==> src/rtl/commu_pkg.sv <==
// Shared constants and sequencer state encoding for the UART TX byte buffer.
// Latency: n/a (definitions only).
// Backpressure: n/a.
package commu_pkg;
    localparam int DEPTH  = 16;
    localparam int AW     = 4;
    localparam int GAP_US = 104;
    localparam int GAP_W  = 7;

    typedef enum logic [1:0] {
        IDLE = 2'd0,
        LOAD = 2'd1,
        WAIT = 2'd2
    } tx_state_e;
endpackage

==> src/rtl/utx_fifo.sv <==
// Synchronous byte FIFO with occupancy count; head is readable combinationally.
// Latency: a pushed byte is visible at the head the cycle after the push.
// Backpressure: full_o; pushes while full are ignored, pops while empty are ignored.
module utx_fifo #(
    parameter int DEPTH = commu_pkg::DEPTH,
    parameter int AW    = commu_pkg::AW
) (
    input  logic          clk_sys,
    input  logic          rst_n,
    input  logic          push_i,
    input  logic [7:0]    wdata_i,
    input  logic          pop_i,
    output logic [7:0]    rdata_o,
    output logic [AW:0]   cnt_o,
    output logic          full_o
);
    localparam logic [AW:0] FULL_CNT = (AW+1)'(DEPTH);

    logic [7:0]    mem_q [DEPTH];
    logic [AW-1:0] wr_ptr_q, rd_ptr_q;
    logic [AW:0]   cnt_q, cnt_d;
    logic          push_ok, pop_ok;

    assign full_o  = (cnt_q == FULL_CNT);
    assign push_ok = push_i && !full_o;
    assign pop_ok  = pop_i && (cnt_q != '0);
    assign cnt_d   = cnt_q + (AW+1)'(push_ok) - (AW+1)'(pop_ok);
    assign cnt_o   = cnt_q;
    assign rdata_o = mem_q[rd_ptr_q];

    always_ff @(posedge clk_sys or negedge rst_n) begin
        if (!rst_n) begin
            wr_ptr_q <= '0;
            rd_ptr_q <= '0;
            cnt_q    <= '0;
        end else begin
            if (push_ok) wr_ptr_q <= wr_ptr_q + 1'b1;
            if (pop_ok)  rd_ptr_q <= rd_ptr_q + 1'b1;
            cnt_q <= cnt_d;
        end
    end

    // Storage carries no reset; only pointers and count define validity.
    always_ff @(posedge clk_sys) begin
        if (push_ok) mem_q[wr_ptr_q] <= wdata_i;
    end
endmodule

==> src/rtl/utx_buf.sv <==
// Queues bytes and launches them to the UART TX phy with a minimum microsecond gap.
// Latency: byte written into an empty idle buffer in cycle k gives tx_vld in cycle k+2.
// Backpressure: wr_full; writes while full are dropped and latched in sticky ovf_err.
module utx_buf
    import commu_pkg::tx_state_e, commu_pkg::IDLE, commu_pkg::LOAD, commu_pkg::WAIT,
           commu_pkg::GAP_W;
#(
    parameter int GAP_US = commu_pkg::GAP_US,
    parameter int DEPTH  = commu_pkg::DEPTH
) (
    input  logic                     clk_sys,
    input  logic                     rst_n,
    input  logic                     pluse_us,
    input  logic [7:0]               wr_data,
    input  logic                     wr_en,
    output logic                     wr_full,
    output logic [$clog2(DEPTH):0]   wr_cnt,
    input  logic                     clr_err,
    output logic                     ovf_err,
    output logic [7:0]               tx_data,
    output logic                     tx_vld,
    output logic                     tx_busy
);
    localparam int AW = $clog2(DEPTH);
    localparam logic [GAP_W-1:0] GAP_LAST = GAP_W'(GAP_US - 1);

    tx_state_e        state_q, state_d;
    logic [GAP_W-1:0] gap_cnt_q, gap_cnt_d;
    logic [7:0]       tx_data_q, tx_data_d;
    logic             ovf_q, ovf_d;
    logic             pop;
    logic [7:0]       fifo_head;
    logic [AW:0]      fifo_cnt;
    logic             fifo_full;

    utx_fifo #(.DEPTH(DEPTH), .AW(AW)) u_fifo (
        .clk_sys (clk_sys),
        .rst_n   (rst_n),
        .push_i  (wr_en),
        .wdata_i (wr_data),
        .pop_i   (pop),
        .rdata_o (fifo_head),
        .cnt_o   (fifo_cnt),
        .full_o  (fifo_full)
    );

    // tx_data is captured on entry to LOAD so it is already valid during the strobe.
    always_comb begin
        state_d   = state_q;
        gap_cnt_d = gap_cnt_q;
        tx_data_d = tx_data_q;
        pop       = 1'b0;
        case (state_q)
            IDLE: begin
                if (fifo_cnt != '0) begin
                    state_d   = LOAD;
                    tx_data_d = fifo_head;
                end
            end
            LOAD: begin
                pop       = 1'b1;
                gap_cnt_d = '0;
                state_d   = WAIT;
            end
            WAIT: begin
                if (pluse_us) begin
                    if (gap_cnt_q == GAP_LAST) state_d = IDLE;
                    else                       gap_cnt_d = gap_cnt_q + 1'b1;
                end
            end
            default: state_d = IDLE;
        endcase
    end

    // Set beats clear when a drop and clr_err coincide.
    assign ovf_d = (wr_en && fifo_full) ? 1'b1 : (clr_err ? 1'b0 : ovf_q);

    always_ff @(posedge clk_sys or negedge rst_n) begin
        if (!rst_n) begin
            state_q   <= IDLE;
            gap_cnt_q <= '0;
            tx_data_q <= 8'h00;
            ovf_q     <= 1'b0;
        end else begin
            state_q   <= state_d;
            gap_cnt_q <= gap_cnt_d;
            tx_data_q <= tx_data_d;
            ovf_q     <= ovf_d;
        end
    end

    assign wr_full = fifo_full;
    assign wr_cnt  = fifo_cnt;
    assign ovf_err = ovf_q;
    assign tx_data = tx_data_q;
    assign tx_vld  = (state_q == LOAD);
    assign tx_busy = (state_q != IDLE) || (fifo_cnt != '0);
endmodule

==> config.mk <==
export PLATFORM = asap7
export DESIGN_NAME = utx_buf
export DESIGN_NICKNAME = d
export VERILOG_FILES = /design/src/rtl/commu_pkg.sv /design/src/rtl/utx_fifo.sv /design/src/rtl/utx_buf.sv
export SDC_FILE = /design/constraint.sdc
export NUM_CORES = 1
export LEC_CHECK = 0
export ABC_AREA = 1
export BUFFER_PORTS_ARGS = -buffer_cell BUFx2_ASAP7_75t_R
export CORE_MARGIN = 3
export CORE_UTILIZATION = 40
export CORNER = TC
export CTS_BUF_LIST = BUFx4_ASAP7_75t_R BUFx8_ASAP7_75t_R
export DETAILED_ROUTE_END_ITERATION = 12
export PLACE_DENSITY = 0.63
export SKIP_CTS_REPAIR_TIMING = 1
export SLEW_MARGIN = 20
export SYNTH_ARGS = -nofsm -noshare
export SYNTH_HDL_FRONTEND = slang
export SYNTH_SLANG_ARGS = --single-unit
==> constraint.sdc <==
# times in ps, capacitances in fF
create_clock -name clk_sys -period 385 [get_ports clk_sys]
set_input_delay 19.25 -clock clk_sys [delete_from_list [all_inputs] [get_ports clk_sys]]
set_output_delay 19.25 -clock clk_sys [all_outputs]
set_load 5 [all_outputs]
==> results of run 1 <==
-- synthesized netlist by cell type, drive strengths merged --
library cell  instances  area share (%)
DFFASRHQN            31              10
XOR2                  8             1.1
NOR2                 62             4.8
AOI211                1            0.15
DFFHQN              128              33
NAND3                 3            0.42
AOI21                50             5.1
NOR3                  2            0.28
AOI221                4            0.72
FA                    1            0.18
BUF                  49             4.2
TIEHI                 1           0.038
AOI22                 5            0.64
AO32                  1            0.10
OR4                   1           0.090
INV                  57             2.2
OA21                135              12
AND3                 13             1.4
AND2                 16             1.2
NAND2               155              13
OAI21                24             2.5
AO21                 67             5.1
OR3                  22             1.7
-- critical path, stage by stage (launching register included) --
cell	delay, ps
DFFASRHQNx1	75
NAND2x2	30
NOR2x2	19
AOI21x1	28
NAND2x1	19
AOI21x1	24
INVx1	17
FAx1	38
NAND2x1	15
OA21x2	26
XOR2x2	32
-- power groups by stage --
stage / sequential [mW] / clock, mW / combinational [mW]
global route: 1.08 / 0.399 / 1.40
detailed placement: 1.08 / 0 / 1.33
floorplan: 1.05 / 0 / 1.20
CTS: 1.06 / 0.383 / 1.33
global placement: 1.08 / 0 / 1.32
finish: 1.06 / 0.379 / 1.33
-- sequential cells by signal, indices dropped and copies added, names as in the netlist --
signal	cells
gap_cnt_q	7
ovf_err	1
state_q	2
tx_data	8
u_fifo.cnt_o	5
u_fifo.mem_q	128
u_fifo.rd_ptr_q	4
u_fifo.wr_ptr_q	4
-- cell families (layout without fill, tap and decap cells) --
| family | count (synthesis) | count (layout) | synth area share (%) |
|---|---|---|---|
| other | 1 | 31 | 0.0384 |
| XOR/XNOR | 8 | 8 | 1.13 |
| AND/OR/NAND/NOR | 274 | 274 | 22.8 |
| AO/OA/AOI/OAI | 287 | 287 | 26.4 |
| adder cells (fa/ha/maj) | 1 | 1 | 0.179 |
| flip-flops | 159 | 159 | 43.1 |
| buffers and inverters | 106 | 160 | 6.41 |
-- stage by stage --
step                      hold slack [ps]  instance area, um^2  setup WS (ps)
after floorplan                     -1.91                  115           35.9
after global placement               48.0                  117           52.0
after detailed placement             47.7                  117           47.5
after CTS                           -41.9                  122           44.1
after global routing               0.0464                  124           30.7
final                                4.58                  124           43.2
-- worst paths after layout --
| check | slack (ps) | endpoint |
|---|---|---|
| setup / recovery | 43 | u_fifo.cnt_o[4] |
| hold / removal | 5 | u_fifo.mem_q[5][0] |
| setup reg to reg | 43 | u_fifo.cnt_o[4] |
| hold reg to reg | 56 | gap_cnt_q[6] |
| max in group asynchronous | 319 | tx_data[1] |
| min in group asynchronous | 12 | ovf_err |
-- layer usage --
metal	track usage, %	vias up	wire [um]
M4	1.62	25	158
M3	9.29	251	1010
M6	0	0	0
M7	0	-	0
M2	13.3	4085	1050
M5	1.26	0	37
M1	-	2866	-
-- cell type report --
cell class | count | share of cell area (%)
multi-input combinational | 570 | 46.4
sequential | 159 | 39.6
timing repair buffer | 71 | 4.42
tie | 31 | 1.09
inverter | 57 | 2.05
tap | 122 | 2.87
clock buffer | 23 | 3.01
clock inverter | 9 | 0.600
==> results.yml, run 1 <==
synth:
  yosysUniqueCellTypes: 31
  postSynthAreaPerCell_um2: 0.136
  synth_area_um2: 114
  synth.ff_latch_count: 159
  ys_warn_count: 1
  seq_area_frac_synth_pct: 43.1
  synth_cells: 836
layout:
  antenna_cells: 0
  mostFrequentLayoutCells: "NAND2x1 (137), OA21x2 (135), DFFHQNx1 (128)"
  utilization_pct: 44.7
  nNetsFinal: 921
  finalNonFillerCells: 1042
  ff_latch_area_um2: 49.1
  final_common_cell: "NAND2x1"
  n_fill_cell: 1410
  syn_to_final_growth_pct: 8.83
  multi_input_area_um2: 57.5
  drive_gt1_share_pct: 31.4
drt:
  wl_per_cell_um: 2.17
  routed_via_density: 6.94
  firstDrtPassIters: 3
  finalWirelength_um: 2260
  route.vias.total: 7227
  drtIter0Drc: 117
  drc_errors: 0
  postRouteAntennaNets: 0
sta:
  max_slew_margin_pct: 46.1
  fin_setup_tns_ps: 0
  finalHoldViolCount: 0
  final.setup_skew_ps: 9.78
  post-route-period-util_pct: 88.8
  setup_violations: 0
  min_period_ps: 342
  slew_violations: 0
  clock.fmax_mhz: 2930
  rsz0062_at_grt: "no"
  tightest_slew_ps: 173
floorplan:
  io_pins: 30
  die_w_um: 22.9
  start_util_pct: 41.1
  die_area_um2: 523
  core_area_um2: 277
  die_h_um: 22.9
  rows: 61
min_path:
  hold_path_startpoint: "wr_data[0]"
  hold-path-cell-count: 3
  hp-class: "in2reg"
power:
  p_total_mw: 2.77
  clock_power_share_pct: 13.7
  p_sw_share_pct: 38.3
  switchingPower_mw: 1.06
  combPwrFrac_pct: 48.0
  seqPwrFrac_pct: 38.3
  leakagePower_nw: 93.7
  power_density_mw_per_mm2: 22300
  vdd_drop_max_v: 0.00478
  p_int_mw: 1.71
setup_path:
  crit_type: "reg2reg"
  worst_ep_required_time_ps: 449
  worst-endpoint-arrival_ps: 406
  cp-startpoint: "u_fifo.cnt_o[1]"
  startpoint_type: "flop"
  rr_worst_depth: 10
  rr_startpoint: "u_fifo.cnt_o[1]"
  path_max_fanout: 4
  end_kind: "flop"
global_routing:
  grt_pass1_wl_um: 3500
  overflow: 0
  grt_pass1_vias: 6441
  grt_max_degree: 57
  grt_usage_pct: 5.21
outcome:
  status: "completed"
placement:
  placed_cells: 981
  gp_congestion: 0.535
  io_buffers: 29
  detailed_place_hpwl_um: 1490
run:
  cap_violations: 0
cts:
  cts_inserted_buffers: 17
  path_clk_slew_ps: 19
  cts_buffer_depth: 2
  htree_num_levels: 4
  cts_tree: "done"
  clock_sinks: 159
  insertion_delay_ps: 84
  cts_root_buf: "BUFx4"
Power figures use the tool's default switching activity.
==> inputs of run 2 (changes only) <==
CAP_MARGIN = 20   (was unset)
clock period = 370 ps   (was 385 ps; I/O delays follow)
==> run 2 against run 1 <==
Against the previous run:
- maximum frequency grew 1.3%
- clock-buffer cell count decreased by 5
- clock power hardly changed
- die area is the same
- combinational power grew 5%
- sequential cell count stayed put
- cell area barely moved
- sequential power rose by 4%
- sequential share of layout area hardly changed
- final cell count about the same
- register-to-register slack got worse by 10 ps
- critical path depth shrank 1
==> results.yml, run 2 (same netlist as run 1, synthesis figures left out) <==
outcome:
  status: "completed"
global_routing:
  grt_pass1_vias: 6237
  grt_usage_pct: 5.11
  grt_pass1_wl_um: 3440
  overflow: 0
  grt_max_degree: 32
power:
  vdd_drop_max_v: 0.00524
  power_density_mw_per_mm2: 23200
  leakagePower_nw: 93.3
  p_total_mw: 2.87
layout:
  largest-register: "u_fifo.mem_q"
  mostFrequentLayoutCells: "NAND2x1 (137), OA21x2 (135), DFFHQNx1 (128)"
  antenna_cells: 0
  final_common_cell: "NAND2x1"
  syn_to_final_growth_pct: 8.76
  utilization_pct: 44.7
  largest_reg_flops: 128
  finalNonFillerCells: 1041
  nNetsFinal: 921
  drive_gt1_share_pct: 31.3
  final_design_area_no_fill_um2: 124
sta:
  rsz0062_at_grt: "no"
  clock.fmax_mhz: 2960
  min_period_ps: 337
  final.setup_skew_ps: 5.74
  finalHoldViolCount: 0
  slew_violations: 0
  setup_violations: 0
  fin_setup_tns_ps: 0
  post-route-period-util_pct: 91.2
  max_slew_margin_pct: 43.0
  tightest_slew_ps: 182
floorplan:
  rows: 61
  die_w_um: 22.9
  core_area_um2: 277
  io_pins: 30
  die_area_um2: 523
  start_util_pct: 41.1
  die_h_um: 22.9
drt:
  firstDrtPassIters: 2
  topRoutingLayerUsed: "M5"
  drtIter0Drc: 138
  wl_m3_um: 1010
  route.m4.wl_um: 137
  finalWirelength_um: 2230
  drc_errors: 0
  m2_length_um: 1050
  route.vias.total: 7252
  routed_via_density: 6.97
  wl_per_cell_um: 2.15
  postRouteAntennaNets: 0
placement:
  io_buffers: 29
  gp_congestion: 0.537
  placed_cells: 986
  detailed_place_hpwl_um: 1480
  postPlaceCellArea_um2: 118
cts:
  cts_root_buf: "BUFx4"
  cts_buffer_depth: 2
  cts_inserted_buffers: 17
  cts_tree: "done"
  insertion_delay_ps: 81
  htree_num_levels: 4
  clock_sinks: 159
  path_clk_slew_ps: 18
setup_path:
  path_max_fanout: 4
  crit_type: "reg2reg"
  end_kind: "flop"
  startpoint_type: "flop"
  worst_ep_required_time_ps: 431
  worst-endpoint-arrival_ps: 399
run:
  cap_violations: 0
min_path:
  hp-class: "in2reg"
## run 2: cell count changes in the layout (fill, tap and decap cells not counted), moves of 2 or more
cell / delta
INVx5: +4
BUFx4: -3
BUFx3: +6
BUFx8: -2
BUFx2: -5
INVx4: -2
## run 2: stage by stage
| stage | worst slack [ps] | hold WS (ps) |
|---|---|---|
| finish | 32.7 | 4.07 |
| global route | 19.5 | 0.118 |
| CTS | 33.5 | -41.6 |
| detailed placement | 38.2 | 46.4 |
| global placement | 40.8 | 46.3 |
| floorplan | 20.9 | -2.66 |
## run 2: final timing paths
check / startpoint / endpoint / slack, ps / cells past startpoint
setup / recovery: u_fifo.cnt_o[1] / u_fifo.cnt_o[4] / 33 / 9
hold / removal: wr_data[7] / u_fifo.mem_q[1][7] / 4 / 3
max in group asynchronous: rst_n / u_fifo.wr_ptr_q[3] / 324 / 4
min in group asynchronous: rst_n / u_fifo.cnt_o[4] / 6 / 4
setup reg to reg: u_fifo.cnt_o[1] / u_fifo.cnt_o[4] / 33 / 9
hold reg to reg: gap_cnt_q[6] / gap_cnt_q[6] / 55 / 1
## run 2: final cells by class
| class | count | area [um^2] |
|---|---|---|
| Clock inverter | 13 | 1.31 |
| Timing Repair Buffer | 71 | 5.50 |
| Inverter | 57 | 2.54 |
| Sequential cell | 159 | 49.1 |
| Multi-Input combinational cell | 570 | 57.5 |
| Tie cell | 31 | 1.36 |
| Fill cell | 1394 | 154 |
| Clock buffer | 18 | 3.08 |
| Tap cell | 122 | 3.56 |
## run 2: power breakdown
part           switching, mW  leakage [nW]  internal, mW
Combinational          0.737          53.6         0.662
Sequential             0.178          34.3         0.919
Clock                  0.200          5.45         0.176
## run 2: routing by layer
layer,vias to the layer above,GRT usage (%)
M1,2865,-
M5,0,1.06
M7,-,0
M6,0,0
M2,4127,13.1
M4,27,1.56
M3,233,9.22
## run 2: worst max-delay path, stage by stage (launching register included)
cell and delay [ps]:
DFFASRHQNx1 75, NAND2x2 30, NOR3x1 32, OAI21x1 23, AOI21x1 22, INVx1 18, FAx1 31, OR3x1 37
OA21x2 18, XOR2x2 32
==> inputs of run 3 (changes only) <==
CELL_PAD_IN_SITES_DETAIL_PLACEMENT = 1   (was unset)
CELL_PAD_IN_SITES_GLOBAL_PLACEMENT = 2   (was unset)
PLACE_DENSITY = 0.83   (was 0.63)
SLEW_MARGIN = 15   (was 20)
==> run 3 against run 2 <==
Against the previous run:
- combinational power is essentially flat
- via count rose by 0.54%
- die area did not move
- cell area is 0.20% lower
- routed wire length is 6.2% higher
- final cell count down 0.48%
- critical path depth unchanged
- register-to-register slack barely moved
- non-clock buffer count shrank 6
- largest power group unchanged
- sequential share of layout area rose by 0.079 points
- clock skew grew 0.20 ps
- clock-buffer cell count grew 2
==> results.yml, run 3 (same netlist as run 1, synthesis figures left out) <==
outcome:
  status: "completed"
layout:
  antenna_cells: 0
  largest-register: "u_fifo.mem_q"
  nNetsFinal: 915
  mostFrequentLayoutCells: "NAND2x1 (137), OA21x2 (135), DFFHQNx1 (128)"
  drive_gt1_share_pct: 31.0
  syn_to_final_growth_pct: 8.55
  largest_reg_flops: 128
  final_common_cell: "NAND2x1"
drt:
  drc_errors: 0
  firstDrtPassIters: 2
  m2_length_um: 1080
  routed_via_density: 7.04
  route.m4.wl_um: 134
  wl_per_cell_um: 2.29
  drtIter0Drc: 139
  wl_m3_um: 1110
  finalWirelength_um: 2370
  postRouteAntennaNets: 0
  route.vias.total: 7291
cts:
  htree_num_levels: 4
  clock_sinks: 159
  cts_inserted_buffers: 17
  insertion_delay_ps: 81
  cts_root_buf: "BUFx4"
  path_clk_slew_ps: 20
  cts_tree: "done"
  cts_buffer_depth: 2
floorplan:
  die_w_um: 22.9
  start_util_pct: 41.1
  rows: 61
  core_area_um2: 277
  die_h_um: 22.9
  die_area_um2: 523
  io_pins: 30
placement:
  io_buffers: 29
  pre_cts_ws_ps: 34.2
  gp_congestion: 0.527
  detailed_place_hpwl_um: 1590
sta:
  setup_violations: 0
  post-route-period-util_pct: 91.1
  min_period_ps: 337
  final.setup_skew_ps: 5.94
  worst_slack_ps: 32.8
  slew_violations: 0
  rsz0062_at_grt: "no"
  finalHoldViolCount: 0
  max_slew_margin_pct: 46.7
  fin_setup_tns_ps: 0
  clock.fmax_mhz: 2970
  tightest_slew_ps: 170
setup_path:
  worst-endpoint-arrival_ps: 400
  path_max_fanout: 4
  worst_ep_required_time_ps: 433
  end_kind: "flop"
  crit_type: "reg2reg"
  startpoint_type: "flop"
global_routing:
  grt_max_degree: 55
  overflow: 0
  grt_pass1_wl_um: 3670
  grt_pass1_vias: 6742
  grt_usage_pct: 5.44
power:
  vdd_drop_max_v: 0.00499
  power_density_mw_per_mm2: 23300
  leakagePower_nw: 93.2
min_path:
  hp-class: "in2reg"
run:
  cap_violations: 0
-- run 3: changes by cell type in the layout (fill, tap and decap cells not counted), moves of 2 or more --
cell | before | now
INVx5 | 5 | 1
INVx4 | 0 | 2
BUFx2 | 53 | 48
INVx6 | 0 | 2
-- run 3: path summary, 6_finish.rpt --
kind / from / end / slack (ps) / cells past startpoint
worst max-delay path: u_fifo.cnt_o[1] / u_fifo.cnt_o[4] / 33 / 9
worst min-delay path: wr_data[6] / u_fifo.mem_q[3][6] / 4 / 3
worst max register to register: u_fifo.cnt_o[1] / u_fifo.cnt_o[4] / 33 / 9
worst min register to register: gap_cnt_q[6] / gap_cnt_q[6] / 58 / 1
max in group asynchronous: rst_n / u_fifo.rd_ptr_q[3] / 322 / 4
min in group asynchronous: rst_n / ovf_err / 8 / 4
-- run 3: area by class of cell --
type / instances / area (um^2)
fill: 1719 / 154
multi-input combinational: 570 / 57.5
sequential: 159 / 49.1
timing repair buffer: 65 / 5.04
tap: 122 / 3.56
clock buffer: 20 / 3.35
inverter: 57 / 2.54
tie: 31 / 1.36
clock inverter: 12 / 1.24
-- run 3: routing by layer --
layer / up-vias / global-route usage, % / part of all wire (%)
M7: - / 0 / 0
M6: 0 / 0 / 0
M5: 0 / 1.34 / 1.7
M4: 26 / 1.14 / 5.7
M3: 237 / 10.5 / 47
M2: 4174 / 13.4 / 46
M1: 2854 / - / -
-- run 3: critical path, stage by stage, from the launching register on --
cell and delay [ps]:
DFFASRHQNx1 75, NAND2x2 30, NOR3x1 32, OAI21x1 23, AOI21x1 23, INVx1 19, FAx1 30, OR3x1 37
OA21x2 19, XOR2x2 32
-- run 3: through the flow --
stage          std cells  util, %  power (mW)  hold slack [ps]  area (um^2)
4_1_cts             1017     44.1        2.90            -41.3          122
2_1_floorplan        866        -        2.34            -2.66          115
6_report            1036     44.6        2.89             3.79          124
3_3_place_gp         985     42.4        2.51             46.2          118
5_1_grt             1036     44.6        3.00           -0.117          124
3_5_place_dp         985     42.4        2.52             47.1          118
-- run 3: power breakdown --
part | internal [mW] | switching [mW] | total, mW
clock network | 0.188 | 0.200 | 0.388
registers | 0.919 | 0.182 | 1.10
logic | 0.659 | 0.738 | 1.40
